==> config.mk <==
export PLATFORM = ihp-sg13g2
export DESIGN_NAME = fighter_fsm_flat
export DESIGN_NICKNAME = d
export VERILOG_FILES = /design/src/rtl/fighter_if.sv /design/src/rtl/fighter_fsm.sv /design/src/flat_wrapper.sv
export SDC_FILE = /design/constraint.sdc
export NUM_CORES = 1
export LEC_CHECK = 0
export ABC_AREA = 1
export BUFFER_PORTS_ARGS = -buffer_cell sg13g2_buf_2
export CAP_MARGIN = 20
export CORE_UTILIZATION = 39
export DETAILED_ROUTE_END_ITERATION = 12
export PLACE_DENSITY = 0.69
export REMOVE_ABC_BUFFERS = 1
export SETUP_SLACK_MARGIN = 0.5
export SYNTH_ARGS = -nofsm -noshare
export SYNTH_HDL_FRONTEND = slang
export SYNTH_SLANG_ARGS = --single-unit
==> constraint.sdc <==
create_clock -name clk -period 1.6 [get_ports clk]
set_clock_uncertainty 0.05 [all_clocks]
set_input_delay 0.32 -clock clk [delete_from_list [all_inputs] [get_ports clk]]
set_output_delay 0.32 -clock clk [all_outputs]
set_load 0.03 [all_outputs]
==> src/rtl/fighter_if.sv <==
// Player-input and sprite/hit-detection bundle for one fighter_fsm instance.
// master drives the frame/button/opponent side; slave is the fighter controller.
interface fighter_if #(
  parameter int XW = 10
);
  logic          frame_tick;
  logic          btn_fwd;
  logic          btn_back;
  logic          btn_attack;
  logic          hit_in;
  logic [XW-1:0] x_pos_opponent;
  logic [XW-1:0] x_pos;
  logic [3:0]    state;
  logic          atk_dir;
  logic          hitbox_active;
  logic [4:0]    phase_frame;
  logic [7:0]    hit_count;

  modport master (
    output frame_tick, btn_fwd, btn_back, btn_attack, hit_in, x_pos_opponent,
    input  x_pos, state, atk_dir, hitbox_active, phase_frame, hit_count
  );

  modport slave (
    input  frame_tick, btn_fwd, btn_back, btn_attack, hit_in, x_pos_opponent,
    output x_pos, state, atk_dir, hitbox_active, phase_frame, hit_count
  );
endinterface

==> src/rtl/fighter_fsm.sv <==
// Per-player fighter controller: walking with clamping, neutral/directional attacks, hit/block stun.
// Define FIGHTER_BLOCK_EN to enable blocking (BLOCKSTUN); otherwise every honoured hit is HITSTUN.
//
// state     | meaning
// IDLE      | standing, accepts attack/move/hit
// MOVE_FWD  | walking toward opponent, clamped at opponent +/- SPRITE_W
// MOVE_BWD  | walking away, clamped at arena edge
// ATK_SU    | attack startup
// ATK_ACT   | attack active, hitbox_active=1
// ATK_REC   | attack recovery, then IDLE
// HITSTUN   | stunned after a hit, hit_in ignored
// BLOCKSTUN | stunned after a block, hit_in ignored
module fighter_fsm #(
  parameter int XW         = 10,
  parameter bit FACE_RIGHT = 1'b1,
  parameter int START_X    = 10,
  parameter int MIN_X      = 0,
  parameter int MAX_X      = 639,
  parameter int SPRITE_W   = 64,
  parameter int FWD_STEP   = 3,
  parameter int BWD_STEP   = 2,
  parameter int N_SU       = 4,
  parameter int N_ACT      = 1,
  parameter int N_REC      = 15,
  parameter int D_SU       = 3,
  parameter int D_ACT      = 2,
  parameter int D_REC      = 16,
  parameter int HITSTUN    = 20,
  parameter int BLOCKSTUN  = 12,
  parameter int PUSHBACK   = 8
) (
  input  logic     clk,
  input  logic     reset_n,
  fighter_if.slave bus
);

  typedef enum logic [3:0] {
    S_IDLE      = 4'd0,
    S_MOVE_FWD  = 4'd1,
    S_MOVE_BWD  = 4'd2,
    S_ATK_SU    = 4'd3,
    S_ATK_ACT   = 4'd4,
    S_ATK_REC   = 4'd5,
    S_HITSTUN   = 4'd6,
    S_BLOCKSTUN = 4'd7
  } state_t;

  typedef logic signed [XW+1:0] sx_t;

  state_t        state_q, state_d;
  logic [XW-1:0] x_q, x_d;
  logic          dir_q, dir_d;
  logic          hitbox_q, hitbox_d;
  logic [4:0]    phase_q, phase_d;
  logic [7:0]    hits_q, hits_d;
  logic          stunned, is_last, block, legal;

  function automatic logic [4:0] last_frame(input state_t s, input logic dir);
    int n;
    n = 1;
    case (s)
      S_ATK_SU:    n = dir ? D_SU  : N_SU;
      S_ATK_ACT:   n = dir ? D_ACT : N_ACT;
      S_ATK_REC:   n = dir ? D_REC : N_REC;
      S_HITSTUN:   n = HITSTUN;
      S_BLOCKSTUN: n = BLOCKSTUN;
      default:     n = 1;
    endcase
    return 5'(n - 1);
  endfunction

  // Widened signed math so steps past either edge clamp instead of wrapping.
  function automatic logic [XW-1:0] back_move(input logic [XW-1:0] x, input int step);
    sx_t xs;
    xs = $signed({2'b00, x});
    if (FACE_RIGHT) begin
      if (xs - sx_t'(step) < sx_t'(MIN_X)) return XW'(MIN_X);
      return x - XW'(step);
    end else begin
      if (xs + sx_t'(step) > sx_t'(MAX_X - SPRITE_W + 1)) return XW'(MAX_X - SPRITE_W + 1);
      return x + XW'(step);
    end
  endfunction

  // Forward walking never pushes this player backward when already inside the separation limit.
  function automatic logic [XW-1:0] fwd_move(input logic [XW-1:0] x, input logic [XW-1:0] opp);
    sx_t xs, os;
    xs = $signed({2'b00, x});
    os = $signed({2'b00, opp});
    if (FACE_RIGHT) begin
      if (xs + sx_t'(FWD_STEP) <= os - sx_t'(SPRITE_W)) return x + XW'(FWD_STEP);
      if (os - sx_t'(SPRITE_W) > xs) return opp - XW'(SPRITE_W);
      return x;
    end else begin
      if (xs - sx_t'(FWD_STEP) >= os + sx_t'(SPRITE_W)) return x - XW'(FWD_STEP);
      if (os + sx_t'(SPRITE_W) < xs) return opp + XW'(SPRITE_W);
      return x;
    end
  endfunction

  always_comb begin
    state_d = state_q;
    x_d     = x_q;
    dir_d   = dir_q;
    phase_d = phase_q;
    hits_d  = hits_q;
    legal   = (state_q[3] == 1'b0);
    stunned = (state_q == S_HITSTUN) || (state_q == S_BLOCKSTUN);
    is_last = (phase_q == last_frame(state_q, dir_q));
    block   = 1'b0;
`ifdef FIGHTER_BLOCK_EN
    block   = bus.btn_back && ((state_q == S_IDLE) || (state_q == S_MOVE_BWD));
`endif
    if (bus.frame_tick) begin
      if (!legal) begin
        state_d = S_IDLE;
        phase_d = '0;
        dir_d   = 1'b0;
      end else if (bus.hit_in && !stunned) begin
        state_d = block ? S_BLOCKSTUN : S_HITSTUN;
        phase_d = '0;
        dir_d   = 1'b0;
        x_d     = back_move(x_q, PUSHBACK);
        if (!block && (hits_q != 8'hFF)) hits_d = hits_q + 8'd1;
      end else begin
        case (state_q)
          S_IDLE: begin
            if (bus.btn_attack) begin
              state_d = S_ATK_SU;
              dir_d   = 1'b0;
              phase_d = '0;
            end else if (bus.btn_fwd && !bus.btn_back) begin
              state_d = S_MOVE_FWD;
            end else if (bus.btn_back && !bus.btn_fwd) begin
              state_d = S_MOVE_BWD;
            end
          end
          S_MOVE_FWD, S_MOVE_BWD: begin
            x_d = (state_q == S_MOVE_FWD) ? fwd_move(x_q, bus.x_pos_opponent)
                                          : back_move(x_q, BWD_STEP);
            if (bus.btn_attack) begin
              state_d = S_ATK_SU;
              dir_d   = 1'b1;
              phase_d = '0;
            end else if ((state_q == S_MOVE_FWD) ? !bus.btn_fwd : !bus.btn_back) begin
              state_d = S_IDLE;
            end
          end
          default: begin
            phase_d = is_last ? 5'd0 : phase_q + 5'd1;
            if (is_last) begin
              if (state_q == S_ATK_SU) begin
                state_d = S_ATK_ACT;
              end else if (state_q == S_ATK_ACT) begin
                state_d = S_ATK_REC;
              end else begin
                state_d = S_IDLE;
                dir_d   = 1'b0;
              end
            end
          end
        endcase
      end
    end
    hitbox_d = (state_d == S_ATK_ACT);
  end

  always_ff @(posedge clk or negedge reset_n) begin
    if (!reset_n) begin
      state_q  <= S_IDLE;
      x_q      <= XW'(START_X);
      dir_q    <= 1'b0;
      hitbox_q <= 1'b0;
      phase_q  <= '0;
      hits_q   <= '0;
    end else begin
      state_q  <= state_d;
      x_q      <= x_d;
      dir_q    <= dir_d;
      hitbox_q <= hitbox_d;
      phase_q  <= phase_d;
      hits_q   <= hits_d;
    end
  end

  assign bus.x_pos         = x_q;
  assign bus.state         = state_q;
  assign bus.atk_dir       = dir_q;
  assign bus.hitbox_active = hitbox_q;
  assign bus.phase_frame   = phase_q;
  assign bus.hit_count     = hits_q;

endmodule
==> src/flat_wrapper.sv <==
// flat-port wrapper written by rule: the top's interface ports become plain ports
module fighter_fsm_flat 
#(
  parameter int XW         = 10,
  parameter bit FACE_RIGHT = 1'b1,
  parameter int START_X    = 10,
  parameter int MIN_X      = 0,
  parameter int MAX_X      = 639,
  parameter int SPRITE_W   = 64,
  parameter int FWD_STEP   = 3,
  parameter int BWD_STEP   = 2,
  parameter int N_SU       = 4,
  parameter int N_ACT      = 1,
  parameter int N_REC      = 15,
  parameter int D_SU       = 3,
  parameter int D_ACT      = 2,
  parameter int D_REC      = 16,
  parameter int HITSTUN    = 20,
  parameter int BLOCKSTUN  = 12,
  parameter int PUSHBACK   = 8
)
  (clk, reset_n, bus_frame_tick, bus_btn_fwd, bus_btn_back, bus_btn_attack, bus_hit_in, bus_x_pos_opponent, bus_x_pos, bus_state, bus_atk_dir, bus_hitbox_active, bus_phase_frame, bus_hit_count);
  fighter_if #(.XW(XW)) bus_i ();
  input  logic clk;
  input  logic reset_n;
  input wire logic [$bits(bus_i.frame_tick)-1:0] bus_frame_tick;
  input wire logic [$bits(bus_i.btn_fwd)-1:0] bus_btn_fwd;
  input wire logic [$bits(bus_i.btn_back)-1:0] bus_btn_back;
  input wire logic [$bits(bus_i.btn_attack)-1:0] bus_btn_attack;
  input wire logic [$bits(bus_i.hit_in)-1:0] bus_hit_in;
  input wire logic [$bits(bus_i.x_pos_opponent)-1:0] bus_x_pos_opponent;
  output wire logic [$bits(bus_i.x_pos)-1:0] bus_x_pos;
  output wire logic [$bits(bus_i.state)-1:0] bus_state;
  output wire logic [$bits(bus_i.atk_dir)-1:0] bus_atk_dir;
  output wire logic [$bits(bus_i.hitbox_active)-1:0] bus_hitbox_active;
  output wire logic [$bits(bus_i.phase_frame)-1:0] bus_phase_frame;
  output wire logic [$bits(bus_i.hit_count)-1:0] bus_hit_count;
  assign bus_i.frame_tick = bus_frame_tick;
  assign bus_i.btn_fwd = bus_btn_fwd;
  assign bus_i.btn_back = bus_btn_back;
  assign bus_i.btn_attack = bus_btn_attack;
  assign bus_i.hit_in = bus_hit_in;
  assign bus_i.x_pos_opponent = bus_x_pos_opponent;
  assign bus_x_pos = bus_i.x_pos;
  assign bus_state = bus_i.state;
  assign bus_atk_dir = bus_i.atk_dir;
  assign bus_hitbox_active = bus_i.hitbox_active;
  assign bus_phase_frame = bus_i.phase_frame;
  assign bus_hit_count = bus_i.hit_count;
  fighter_fsm #(.XW(XW), .FACE_RIGHT(FACE_RIGHT), .START_X(START_X), .MIN_X(MIN_X), .MAX_X(MAX_X), .SPRITE_W(SPRITE_W), .FWD_STEP(FWD_STEP), .BWD_STEP(BWD_STEP), .N_SU(N_SU), .N_ACT(N_ACT), .N_REC(N_REC), .D_SU(D_SU), .D_ACT(D_ACT), .D_REC(D_REC), .HITSTUN(HITSTUN), .BLOCKSTUN(BLOCKSTUN), .PUSHBACK(PUSHBACK)) u_core (.clk(clk), .reset_n(reset_n), .bus(bus_i));
endmodule
# Word level (Yosys, flattened, before mapping)
# Cells that the tools add are included.
# totals
register_bits,29
latch_bits,0
mem_bits_rw,0
romBits,0
input_bits,17
output_inout_bits,29
n_memories,0
# classes
addsub,11
mul,0
n_div,0
order_cmp,4
eq_ne,16
n_shift,0
muxes,61
bitwise,1
reduce_logical,16
# op_table
cell,count
two-way mux 10 bit,11
two-way mux 4 bit,8
two-way mux 5 bit,6
two-way mux 1 bit,28
one-hot mux 5 bit (5 select lines),1
less-than comparator 12 x 1 -> 1 bit (second input constant),2
equality test 4 x 3 -> 1 bit (second input constant),5
greater-than comparator 12 x 11 -> 1 bit,1
less-or-equal comparator 12 bit,1
two-way mux 3 bit,4
adder 10 x 2 -> 11 bit (second input constant),1
subtractor 10 x 2 -> 11 bit (second input constant),1
subtractor 10 x 4 -> 11 bit (second input constant),1
subtractor 10 x 7 -> 11 bit (second input constant),1
adder 10 x 2 -> 10 bit (second input constant),1
!= test 5 x 3 -> 1 bit (second input constant),2
subtractor 10 x 2 -> 10 bit (second input constant),1
subtractor 10 x 4 -> 10 bit (second input constant),1
subtractor 10 x 7 -> 10 bit (second input constant),1
adder 8 x 1 -> 8 bit (second input constant),1
equality test 4 x 2 -> 1 bit (second input constant),2
!= test 4 x 2 -> 1 bit (second input constant),2
!= test 8 bit (second input constant),1
one-hot mux 4 bit (2 select lines),1
other kinds (20),25

# Logic depth before layout (Yosys ltp)
# Gate-level depths: netlist of run 1.
# depth
word_depth,17
mapped_depth,22
mapped_depth_nobuf,22

# Least setup slack after synthesis of run 1
# OpenSTA, ideal clock, no wires.
# synth_path
path_type,register -> register
from,"register u_core.x_q[4], in the netlist u_core.bus.x_pos[4]"
to,"register u_core.x_q[3], in the netlist u_core.bus.x_pos[3]"
setup_time_ns,0.120
t_arrival_ns,1.488
required_time_ns,1.430
slack_ns,-0.058
stages_incl_launch_ff,18
synth_period_minus_slack_ns,1.658
cell_sequence,dfrbpq_1 -> inv_1 -> nor2_2 -> nand3_1 -> inv_2 -> nand3_1 -> nand2_1 -> nand2_2 -> or2_2 -> nand2_1 -> nand2_2 -> nand2_2 -> nand2_2 -> buf_8 -> nand2_2 -> nand3_1 -> nand2_1 -> nand2_1
# synth_via
elab_chain_len,11
# synth_lines
item,line,source
start: declaration,fighter_fsm.sv:51,"logic [XW-1:0] x_q, x_d;"
start signal: assignment,fighter_fsm.sv:171,x_q <= XW'(START_X);
subtractor 10 x 2 -> 11 bit / adder 10 x 2 -> 11 bit (equally long branches),"fighter_fsm.sv:77, fighter_fsm.sv:91",
less-than comparator 12 x 1 -> 1 bit / less-or-equal comparator 12 bit (equally long branches),"fighter_fsm.sv:77, fighter_fsm.sv:91",
"two-way mux 1 bit, on equally long branches","fighter_fsm.sv:77, fighter_fsm.sv:91",
two-way mux 1 bit,fighter_fsm.sv:126,case (state_q)
two-way mux 1 bit,fighter_fsm.sv:119,end else if (bus.hit_in && !stunned) begin
two-way mux 1 bit,fighter_fsm.sv:115,if (!legal) begin
two-way mux 1 bit,fighter_fsm.sv:114,if (bus.frame_tick) begin
"two-way mux 10 bit, on equally long branches","fighter_fsm.sv:78, fighter_fsm.sv:92",
two-way mux 10 bit,fighter_fsm.sv:139,"x_d = (state_q == S_MOVE_FWD) ? fwd_move(x_q, bus.x_pos_opponent)"
two-way mux 10 bit,fighter_fsm.sv:126,
two-way mux 10 bit,fighter_fsm.sv:119,
# Parallel ways exist; a longest one is shown, timed or not. The select of a mux whose other input is x is not followed.
# A chain may end at the register's enable or synchronous reset.

# Worst setup path in the final report of run 1
# layout_path
from,"register u_core.x_q[2], in the netlist u_core.bus.x_pos[2]"
to,"register u_core.x_q[8], in the netlist u_core.bus.x_pos[8]"
# Same word-level chain as after synthesis.

==> reports/results.tsv, run 1 <==
stage	metric	value	unit
die	taps	0	
detailed_routing	routed_via_density	5.30	
global_routing	grtUsageTotal	0.0715	
global_routing	grtUsagemetal3	0.109	
finish	final_cell_mix	106 x buf_1, 57 x buf_2, 54 x nand2_1	
clock_network	tritoncts	done	
power_and_ir_drop	p_sw_frac	0.423	
sta	rsz0062_at_grt	yes	
global_routing	grt_pass1_wl	17700	um
global_routing	grt_antenna_before_repair	0	
detailed_routing	drt_iter0_markers	124	
global_routing	grt_overflow_total	0	
sta	setup_violations	11	
sta	drv_slew	0	
worst_setup_path	critPathLaunchType	flip-flop	
placement	dpl.hpwl	8430	um
power_and_ir_drop	power	5330	uW
die	num_rows	28	
finish	nNetsFinal	599	
placement	dp.cells	537	
die	dieArea	0.0210	sq mm
clock_network	cts.htree.levels	3	
synthesis	yosys-top-cells-area	dfrbpq_1 30%, nand2_1 12%, nor2_1 8.6%, xnor2_1 6.5%, inv_1 6.2%	
finish	layout.cells.non_filler	583	
min_path	min_path_type	primary input to flip-flop	
sta	max_freq	0.579	GHz
worst_setup_path	rrSetupSlack	-0.13	ns
detailed_routing	dr.pass1.iters	4	
power_and_ir_drop	p_sw	2250	uW
placement	port_buffers	45	
sta	slew_headroom	0.888	
power_and_ir_drop	intPower	3070	uW
detailed_routing	wire_per_inst	19.1	um
sta	setup_ws	-0.127	ns
sta	tightest_slew	0.280	ns
synthesis	syn_inst	401	
power_and_ir_drop	ir_drop	8.85	mV
synthesis	yosys.area.top_type	dfrbpq_1	
power_and_ir_drop	combPwrFrac	0.634	
synthesis	avgSynthCellArea	11.8	sq um
die	die_y	145	um
clock_network	cts-buffers-inserted	9	
worst_setup_path	critical_path_arrival	1.76	ns
global_routing	grt.busiest_layer	Metal2	
run_status	outcome	complete, but fails checks	
clock_network	cts.path.max_buffers	2	
synthesis	ys_ff_latch	29	
worst_setup_path	critPathMaxFanout	4	
die	die_w	145	um
power_and_ir_drop	clkPwrFrac	0.073	
finish	areaGrowthSynthToFinish	40.1	%
power_and_ir_drop	leakagePower	0.345	uW
worst_setup_path	end_kind	flip-flop	
finish	drive_above_1_share	0.314	
finish	n_antenna_cell	0	
sta	fin_crit	1.73	ns
clock_network	clk_pin_slew	0.04	ns
die	start_util	0.407	
global_routing	grt_pass1_vias	3027	
detailed_routing	via_count	3087	
global_routing	grtUsagemetal4	0.00175	
clock_network	clk_latency	0.22	ns
power_and_ir_drop	power_density	806	mW/mm^2
clock_network	clockRootBuffer	buf_4	
worst_setup_path	cp.required	1.64	ns
die	core_area	0.0116	sq mm
detailed_routing	drc	0	
detailed_routing	wirelength	11100	um
sta	drv_fanout	0	
synthesis	synth_warnings	1	
power_and_ir_drop	seq_power_share	0.293	
synthesis	synth-seq-area-share	0.301	
die	num_io_pins	46	
global_routing	grt_max_degree	9	
finish	final_cell_area	0.00661	sq mm
synthesis	synth.distinct_cells	33	
detailed_routing	antenna_left	0	
clock_network	clock_sinks	29	
sta	hold_viol_final	0	
finish	final_common_cell	buf_1	
worst_setup_path	criticalPathCategory	flip-flop to flip-flop	
synthesis	syn_area	0.00471	sq mm
synthesis	synth_ff_type	dfrbpq_1	
sta	min_period_over_period	1.08	
placement	gp_congestion	0.500	
flow_run	cap_violations	0	
synthesis	netlist.area_leader.share	0.301	
global_routing	grt_use_metal2	0.185	
placement	dpl-instance-area	0.00573	sq mm
run_status	violations	setup timing	
[flip-flops by register name, summed over array words and instances (netlist names)]
| signal | flops |
|---|---|
| u_core.bus.phase_frame | 5 |
| u_core.bus.state | 4 |
| u_core.bus.hit_count | 8 |
| u_core.bus.x_pos | 10 |
| u_core.bus.atk_dir | 1 |
| u_core.bus.hitbox_active | 1 |
[area by class of cell]
cell class | instances | area, sq um
Fill cell | 696 | 4980
Multi-Input combinational cell | 305 | 3030
Clock buffer | 9 | 131
Sequential cell | 29 | 1440
Inverter | 60 | 397
Clock inverter | 3 | 16.3
Timing Repair Buffer | 177 | 1590
[through the flow]
stage / hold slack (ns) / setup TNS, ns / worst slack (ns) / util
finish: 0.212 / -0.969 / -0.127 / 0.570
global route: 0.197 / -2.30 / -0.233 / 0.570
CTS: 0.192 / -0.573 / -0.0867 / 0.545
detailed placement: 0.242 / -1.39 / -0.197 / 0.495
global placement: 0.237 / -0.944 / -0.121 / 0.495
floorplan: 0.296 / -1.06 / -0.125 / -
[logic make-up after synthesis]
logic type / count (synthesis) / share of synthesized area
buf+inv: 67 / 0.106
simple gates: 215 / 0.376
flops: 29 / 0.301
compound gates: 62 / 0.130
xor+xnor: 28 / 0.0862
[final timing paths]
path,startpoint,to,cells past startpoint
max in group asynchronous,reset_n,u_core.bus.x_pos[5]$_DFFE_PN0P_,3
max,u_core.bus.x_pos[2]$_DFFE_PN0P_,u_core.bus.x_pos[8]$_DFFE_PN0P_,17
max reg2reg,u_core.bus.x_pos[2]$_DFFE_PN0P_,u_core.bus.x_pos[8]$_DFFE_PN0P_,17
min reg2reg,u_core.bus.hit_count[7]$_DFFE_PN0P_,u_core.bus.hit_count[7]$_DFFE_PN0P_,2
min,bus_frame_tick,u_core.bus.state[3]$_DFF_PN0_,2
min in group asynchronous,reset_n,u_core.bus.atk_dir$_DFFE_PN0P_,1
[worst max-delay path, cell delays in order (launching register included)]
cell      delay (ns)
dfrbpq_2        0.22
inv_8           0.03
a21oi_2         0.07
nand3_1         0.09
buf_4           0.10
o21ai_1         0.10
nand2_2         0.08
buf_1           0.08
a22oi_1         0.10
nand2_2         0.07
nand2_2         0.04
nand2_2         0.04
nand2_2         0.04
nand2_2         0.12
buf_8           0.11
nand2_2         0.03
nand3_1         0.11
a21oi_2         0.09
[power by group through the flow]
stage | clock network, uW | logic [uW] | registers, uW
2_1_floorplan | 0 | 1440 | 1780
4_1_cts | 403 | 3060 | 1550
3_5_place_dp | 0 | 2680 | 1550
3_3_place_gp | 0 | 2650 | 1540
5_1_grt | 435 | 3690 | 1590
6_report | 387 | 3380 | 1560
[repair_timing]
item | CTS | global route
setup buffers | 22 | 12
resized for setup | 64 | 45
hold buffers | 0 | 0
pin swaps | 20 | 31
setup endpoints to repair | 31 | 31
[metal layers]
metal   routed length [um]  up-vias  share of wire
Metal3                4640       72           0.42
Metal1                   -     1669              -
Metal5                   0        -              0
Metal4                 372        0          0.033
Metal2                6130     1346           0.55
[cells in the mapped netlist, types with 2 or more instances]
library cell / instances
a22oi_1: 3
nor2b_1: 7
a21oi_1: 25
inv_2: 4
buf_2: 2
nor2_1: 56
nand2_2: 13
a21oi_2: 2
nor2_2: 5
nand2b_1: 7
and2_1: 2
xnor2_1: 21
nand4_1: 2
nor3_1: 12
inv_1: 54
dfrbpq_1: 29
nand3_1: 27
o21ai_1: 25
xor2_1: 7
nor3_2: 2
nand2_1: 77
a221oi_1: 6
buf_8: 3
(Power assumes the default switching activity.)
==> run 2: changes to the inputs <==
--- a/config.mk
+++ b/config.mk
@@ -10,7 +10,7 @@
 export CAP_MARGIN = 20
 export CORE_UTILIZATION = 39
 export DETAILED_ROUTE_END_ITERATION = 12
-export PLACE_DENSITY = 0.69
+export PLACE_DENSITY = 0.67
 export REMOVE_ABC_BUFFERS = 1
 export SETUP_SLACK_MARGIN = 0.5
 export SYNTH_ARGS = -nofsm -noshare
==> constraint.sdc (replaced) <==
create_clock -name clk -period 1.7 [get_ports clk]
set_clock_uncertainty 0.05 [all_clocks]
set_input_delay 0.34 -clock clk [delete_from_list [all_inputs] [get_ports clk]]
set_output_delay 0.34 -clock clk [all_outputs]
set_load 0.03 [all_outputs]
==> run 2 against run 1 <==
Compared with the run above: the run still ends with setup timing unresolved; critical path depth unchanged; sequential power shrank 6%; power fell by 12%; sequential cell count did not move; hold slack better by 0.041 ns; clock-buffer cell count unchanged; combinational power shrank 15%; maximum frequency is essentially flat; die area unchanged; worst setup slack improved by 0.10 ns; critical path type unchanged; first-iteration DRC count up 34%.
==> reports/results.tsv, run 2 (synthesis gave the netlist of run 1 again) <==
stage	metric	value	unit	change
power_and_ir_drop	clkPwrFrac	0.077		+0.004
worst_setup_path	cp.required	1.74	ns	+0.10 ns
placement	dp_slack	-0.0994	ns	+0.0976 ns
flow_run	cap_violations	0		unchanged
power_and_ir_drop	ir_drop	10.0	mV	+13%
placement	dpl.hpwl	8340	um	-1.2%
min_path	hp-start	u_core.bus.hit_count[7]$_DFFE_PN0P_		
clock_network	cts-buffers-inserted	9		unchanged
worst_setup_path	criticalPathCategory	flip-flop to flip-flop		
sta	tightest_slew	0.340	ns	+0.0601 ns
detailed_routing	wirelength	11000	um	-1.4%
detailed_routing	dr.pass1.iters	4		unchanged
die	start_util	0.407		unchanged
worst_setup_path	critical_path.top_delay_family	simple AND/OR/NAND/NOR gates		
power_and_ir_drop	combPwrFrac	0.612		-0.022
detailed_routing	wire_per_inst	19.7	um	+3.1%
finish	final_util	0.538		-0.0323
worst_setup_path	timing.critical_path.depth	17		unchanged
finish	final_common_cell	buf_1		
sta	drv_slew	0		unchanged
sta	fin_setup_tns	-0.0656	ns	+0.903 ns
worst_setup_path	critical_path_arrival	1.77	ns	about the same
die	core_area	0.0116	sq mm	unchanged
power_and_ir_drop	p_sw_frac	0.432		+0.00974
min_path	whs_endpoint	u_core.bus.hit_count[7]$_DFFE_PN0P_		
detailed_routing	via_count	2987		-3.2%
sta	fin_crit	1.73	ns	-0.00108 ns
die	num_rows	28		unchanged
global_routing	grtUsageTotal	0.0711		-0.000471
detailed_routing	drc	0		unchanged
power_and_ir_drop	leakagePower	0.358	uW	+3.9%
die	dieArea	0.0210	sq mm	unchanged
global_routing	grt_overflow_total	0		unchanged
global_routing	grt_pass1_wl	17500	um	-1.2%
worst_setup_path	critPathMaxFanout	7		+3
power_and_ir_drop	power	4710	uW	-12%
global_routing	grt_pass1_vias	2950		-2.5%
run_status	outcome	complete, but fails checks		
clock_network	tritoncts	done		
global_routing	grt_antenna_before_repair	0		unchanged
worst_setup_path	rrSetupSlack	-0.03	ns	+0.10 ns
worst_setup_path	regToRegStartpoint	u_core.bus.x_pos[2]$_DFFE_PN0P_		
placement	port_buffers	45		unchanged
detailed_routing	drt_iter0_markers	166		+34%
finish	areaGrowthSynthToFinish	32.2	%	
power_and_ir_drop	p_sw	2040	uW	-9.5%
die	num_io_pins	46		unchanged
sta	hold_viol_final	0		unchanged
power_and_ir_drop	intPower	2670	uW	-13%
clock_network	clock_sinks	29		unchanged
die	die_y	145	um	unchanged
clock_network	cts.path.max_buffers	2		unchanged
worst_setup_path	r2r_end	u_core.bus.x_pos[1]$_DFFE_PN1P_		
sta	rsz0062_at_grt	yes		
sta	hold_slack	0.252	ns	+0.0407 ns
sta	slew_headroom	0.864		-0.0240
sta	setup_ws	-0.0257	ns	+0.101 ns
detailed_routing	routed_via_density	5.35		+1.1%
min_path	min_path_type	flip-flop to flip-flop		
global_routing	grt_max_degree	9		unchanged
clock_network	clockRootBuffer	buf_4		
finish	n_antenna_cell	0		unchanged
die	taps	0		unchanged
detailed_routing	antenna_left	0		unchanged
sta	drv_fanout	0		unchanged
worst_setup_path	end_kind	flip-flop		
worst_setup_path	reg2reg_depth	17		unchanged
power_and_ir_drop	power_density	756	mW/mm^2	-6.3%
finish	nNetsFinal	574		-4.2%
worst_setup_path	crit_buf_inv	5		+1
finish	largest_reg_flops	10		unchanged
clock_network	clk_pin_slew	0.04	ns	about the same
placement	gp_congestion	0.495		-0.92%
worst_setup_path	critPathLaunchType	flip-flop		
run_status	violations	setup timing		
sta	max_freq	0.579	GHz	about the same
sta	setup_violations	6		-5
die	die_w	145	um	unchanged
worst_setup_path	slowest_stage	dfrbpq_2		
sta	min_period_over_period	1.02		-0.0641
finish	drive_above_1_share	0.290		-0.0236
worst_setup_path	crit_chain	inv_8 -> a21oi_2 -> nand3_1 -> buf_4 -> inv_2 -> nand4_1 -> buf_4 -> xnor2_1 -> nand2b_1 -> nand2_2 -> nand2_2 -> nand2_2 -> buf_4 -> nand2_1 -> nand2_1 -> o21ai_1 -> nand2_1		
clock_network	clk_latency	0.21	ns	about the same
min_path	whs_path_depth	2		unchanged
worst_setup_path	critical-path-max-stage-delay	0.23	ns	about the same
power_and_ir_drop	seq_power_share	0.312		+0.019
finish	final_cell_mix	88 x buf_1, 57 x nand2_1, 56 x buf_2		
clock_network	cts.htree.levels	3		unchanged
[run 2: routing by layer]
layer   GRT usage  up-vias  wire length (um)
Metal3      0.112       55              4750
Metal4          0        0               233
Metal1          -     1616                 -
Metal5          0        -                 0
Metal2      0.180     1316              6000
[run 2: worst register-to-register path: cells and delay by family, from the launching register on]
family,cells,stage delay (ns)
AO/OA/AOI/OAI,2,0.16
AND/OR/NAND/NOR,9,0.62
flip-flops,1,0.23
buffers and inverters,5,0.44
XOR/XNOR,1,0.11
[run 2: worst max-delay path by stage]
stage                               startpoint                         endpoint  slack, ns
2_1_floorplan  u_core.bus.x_pos[4]$_DFFE_PN0P_  u_core.bus.x_pos[3]$_DFFE_PN1P_      -0.03
3_3_place_gp             bus_x_pos_opponent[6]  u_core.bus.x_pos[1]$_DFFE_PN1P_      -0.01
3_5_place_dp             bus_x_pos_opponent[5]  u_core.bus.x_pos[1]$_DFFE_PN1P_       -0.1
4_1_cts        u_core.bus.x_pos[2]$_DFFE_PN0P_  u_core.bus.x_pos[7]$_DFFE_PN0P_       0.04
5_1_grt        u_core.bus.x_pos[2]$_DFFE_PN0P_  u_core.bus.x_pos[9]$_DFFE_PN0P_      -0.17
6_report       u_core.bus.x_pos[2]$_DFFE_PN0P_  u_core.bus.x_pos[1]$_DFFE_PN1P_      -0.03
[run 2: metrics by stage]
step | instance area [sq um] | std cells
2_1_floorplan | 4570 | 394
3_3_place_gp | 5390 | 493
3_5_place_dp | 5390 | 493
4_1_cts | 5970 | 538
5_1_grt | 6230 | 558
6_report | 6230 | 558
[run 2: area by class of cell]
| type | instances | area, sq um |
|---|---|---|
| inverter | 60 | 368 |
| clock inverter | 3 | 16.3 |
| multi-input combinational | 305 | 2990 |
| fill | 720 | 5350 |
| clock buffer | 9 | 131 |
| timing repair buffer | 152 | 1290 |
| sequential | 29 | 1440 |
[run 2: power by group through the flow]
stage          combinational (uW)  sequential [uW]  clock (uW)
4_1_cts                      2600             1470         372
3_3_place_gp                 2330             1450           0
2_1_floorplan                1350             1680           0
6_report                     2880             1470         360
5_1_grt                      3180             1500         409
3_5_place_dp                 2360             1460           0
[run 2: repair_timing]
item / in CTS / in global routing
hold buffers: 0 / 0
pin swaps: 9 / 24
endpoints found under the setup margin: 27 / 27
gates resized for setup: 48 / 29
setup buffers: 33 / 20
hold endpoints to repair: 0 / 0
==> run 3: changes to the inputs <==
==> constraint.sdc (replaced) <==
create_clock -name clk -period 2.05 [get_ports clk]
set_clock_uncertainty 0.05 [all_clocks]
set_input_delay 0.41 -clock clk [delete_from_list [all_inputs] [get_ports clk]]
set_output_delay 0.41 -clock clk [all_outputs]
set_load 0.03 [all_outputs]
==> run 3 against run 2 <==
Compared with the run above: the flow now finishes without violations; routed wire length down 4.0%; highest routed layer unchanged; hold slack got worse by 0.0077 ns; clock power decreased by 16%; design area decreased by 5.6%; global-route usage decreased by 0.22 points; critical path type unchanged; non-clock buffer count down 44.
==> reports/results.tsv, run 3 (synthesis gave the netlist of run 1 again) <==
stage	metric	value	unit	change
clock_network	clockRootBuffer	buf_4		
worst_setup_path	crit_chain	inv_1 -> nor2_2 -> nand3_1 -> buf_4 -> inv_2 -> nand3_1 -> buf_1 -> nand2_2 -> inv_2 -> a21oi_2 -> nand2_2 -> nand2_2 -> nand2_2 -> nand2_2 -> nand2_2 -> nand2_2 -> buf_8 -> buf_1 -> nand2_2 -> nand3_1 -> a21oi_1		
clock_network	clock_sinks	29		unchanged
sta	max_freq	0.567	GHz	-2.1%
die	die_y	145	um	unchanged
global_routing	grt_max_degree	9		unchanged
sta	fin_crit	1.76	ns	+0.0377 ns
min_path	min_path_type	flip-flop to flip-flop		
detailed_routing	wirelength_metal2	5460	um	-9.1%
placement	gp_congestion	0.499		+0.77%
finish	areaGrowthSynthToFinish	24.9	%	
placement	port_buffers	45		unchanged
clock_network	clk_pin_slew	0.04	ns	about the same
finish	layout.cells.non_filler	514		-7.9%
finish	largest_reg_flops	10		unchanged
detailed_routing	dr_wl_metal4	388	um	+67%
clock_network	cts.htree.levels	3		unchanged
global_routing	grtUsageTotal	0.0688		-0.00222
die	num_rows	28		unchanged
die	die_w	145	um	unchanged
worst_setup_path	cp-startpoint	u_core.bus.x_pos[4]$_DFFE_PN0P_		
power_and_ir_drop	leakagePower	0.380	uW	+6.2%
die	taps	0		unchanged
die	num_io_pins	46		unchanged
detailed_routing	drc	0		unchanged
placement	dpl.hpwl	8000	um	-4.0%
detailed_routing	drt_iter0_markers	164		-1.2%
worst_setup_path	critPathMaxFanout	7		unchanged
sta	setup_violations	0		-6
die	dieArea	0.0210	sq mm	unchanged
finish	nNetsFinal	530		-7.7%
placement	dpl-instance-area	0.00510	sq mm	-5.4%
detailed_routing	wirelength	10500	um	-4.0%
sta	rsz0062_at_grt	yes		
worst_setup_path	critical_path_arrival	1.81	ns	+0.04 ns
sta	hold_viol_final	0		unchanged
sta	drv_fanout	0		unchanged
detailed_routing	via_count	2922		-2.2%
clock_network	cts.path.max_buffers	2		unchanged
flow_run	cap_violations	0		unchanged
min_path	hp-start	u_core.bus.hit_count[2]$_DFFE_PN0P_		
power_and_ir_drop	power_density	641	mW/mm^2	-15%
finish	drive_above_1_share	0.292		+0.00151
finish	final_cell_mix	61 x nand2_1, 54 x buf_2, 51 x inv_1		
detailed_routing	routed.top_layer	Metal4		
finish	n_antenna_cell	0		unchanged
global_routing	grt_overflow_total	0		unchanged
sta	slew_headroom	0.879		+0.0150
detailed_routing	routed_via_density	5.68		+6.2%
sta	drv_slew	0		unchanged
global_routing	grt_pass1_vias	2835		-3.9%
power_and_ir_drop	ir_drop	9.30	mV	-7.2%
clock_network	clk_latency	0.22	ns	about the same
global_routing	grt_pass1_wl	17000	um	-3.0%
clock_network	tritoncts	done		
global_routing	grt_antenna_before_repair	0		unchanged
die	start_util	0.407		unchanged
sta	tightest_slew	0.303	ns	-0.0375 ns
sta	fin_setup_tns	0	ns	+0.0656 ns
detailed_routing	wl_metal3	4700	um	-1.0%
finish	final_util	0.508		-0.0299
finish	final_cell_area	0.00589	sq mm	-5.6%
finish	final_common_cell	nand2_1		
worst_setup_path	regToRegStartpoint	u_core.bus.x_pos[4]$_DFFE_PN0P_		
clock_network	hold_buffers	0		unchanged
worst_setup_path	end_kind	flip-flop		
worst_setup_path	critical-path-max-stage-delay	0.20	ns	-0.03 ns
power_and_ir_drop	power	3770	uW	-20%
worst_setup_path	criticalPathCategory	flip-flop to flip-flop		
worst_setup_path	critPathLaunchType	flip-flop		
clock_network	cts-buffers-inserted	9		unchanged
sta	min_period_over_period	0.860		-0.155
placement	dp.cells	456		-7.5%
worst_setup_path	worst_path_most_repeated_cell	nand2_2		
worst_setup_path	slowest_stage	dfrbpq_2		
detailed_routing	wire_per_inst	20.5	um	+4.2%
run_status	outcome	finished, final reports clean		
die	core_area	0.0116	sq mm	unchanged
detailed_routing	dr.pass1.iters	5		+1
worst_setup_path	cp.required	2.10	ns	+0.36 ns
detailed_routing	antenna_left	0		unchanged
## run 3: changes by cell type in the layout (fill, tap and decap cells not counted), sizes merged
cell  delta
buf     -44
## run 3: critical path, delay by kind of cell, from the launching register on
family / cells / cell delay [ns]
AO/OA/AOI/OAI: 2 / 0.12
buffers and inverters: 7 / 0.52
flip-flops: 1 / 0.20
AND/OR/NAND/NOR: 12 / 0.77
## run 3: power breakdown
group	switching, uW	internal (uW)
Sequential	167	1060
Clock	137	164
Combinational	1320	916
Total	1630	2140
## run 3: final timing paths
path,end,slack (ns),cells past startpoint
setup reg to reg,u_core.bus.x_pos[4]$_DFFE_PN0P_,0.29,21
min in group asynchronous,u_core.bus.hit_count[1]$_DFFE_PN0P_,0.38,1
hold / removal,u_core.bus.hit_count[2]$_DFFE_PN0P_,0.24,2
hold reg to reg,u_core.bus.hit_count[2]$_DFFE_PN0P_,0.24,2
setup / recovery,u_core.bus.x_pos[4]$_DFFE_PN0P_,0.29,21
max in group asynchronous,u_core.bus.x_pos[9]$_DFFE_PN0P_,1.13,3
## run 3: layout make-up
| type | count | area (sq um) |
|---|---|---|
| Timing Repair Buffer | 108 | 978 |
| Inverter | 60 | 370 |
| Fill cell | 723 | 5700 |
| Multi-Input combinational cell | 305 | 2950 |
| Clock buffer | 9 | 131 |
| Sequential cell | 29 | 1440 |
| Clock inverter | 3 | 16.3 |
## run 3: repair_timing
action | CTS | global route
endpoints found under the setup margin | 20 | 21
gates resized for setup | 40 | 29
gates cloned | 0 | 0
setup buffers | 31 | 15
pin swaps | 19 | 22
## run 3: stage by stage
step | setup WS [ns] | hold slack (ns)
final | 0.287 | 0.244
after global routing | 0.153 | 0.269
after CTS | 0.381 | 0.247
after detailed placement | 0.0845 | 0.237
after global placement | 0.0722 | 0.235
after floorplan | 0.325 | 0.296
## run 3: per-layer routing
| metal | vias to the layer above | global-route usage |
|---|---|---|
| Metal2 | 1319 | 0.169 |
| Metal4 | 0 | 0 |
| Metal1 | 1531 | - |
| Metal3 | 72 | 0.113 |
| Metal5 | - | 0 |
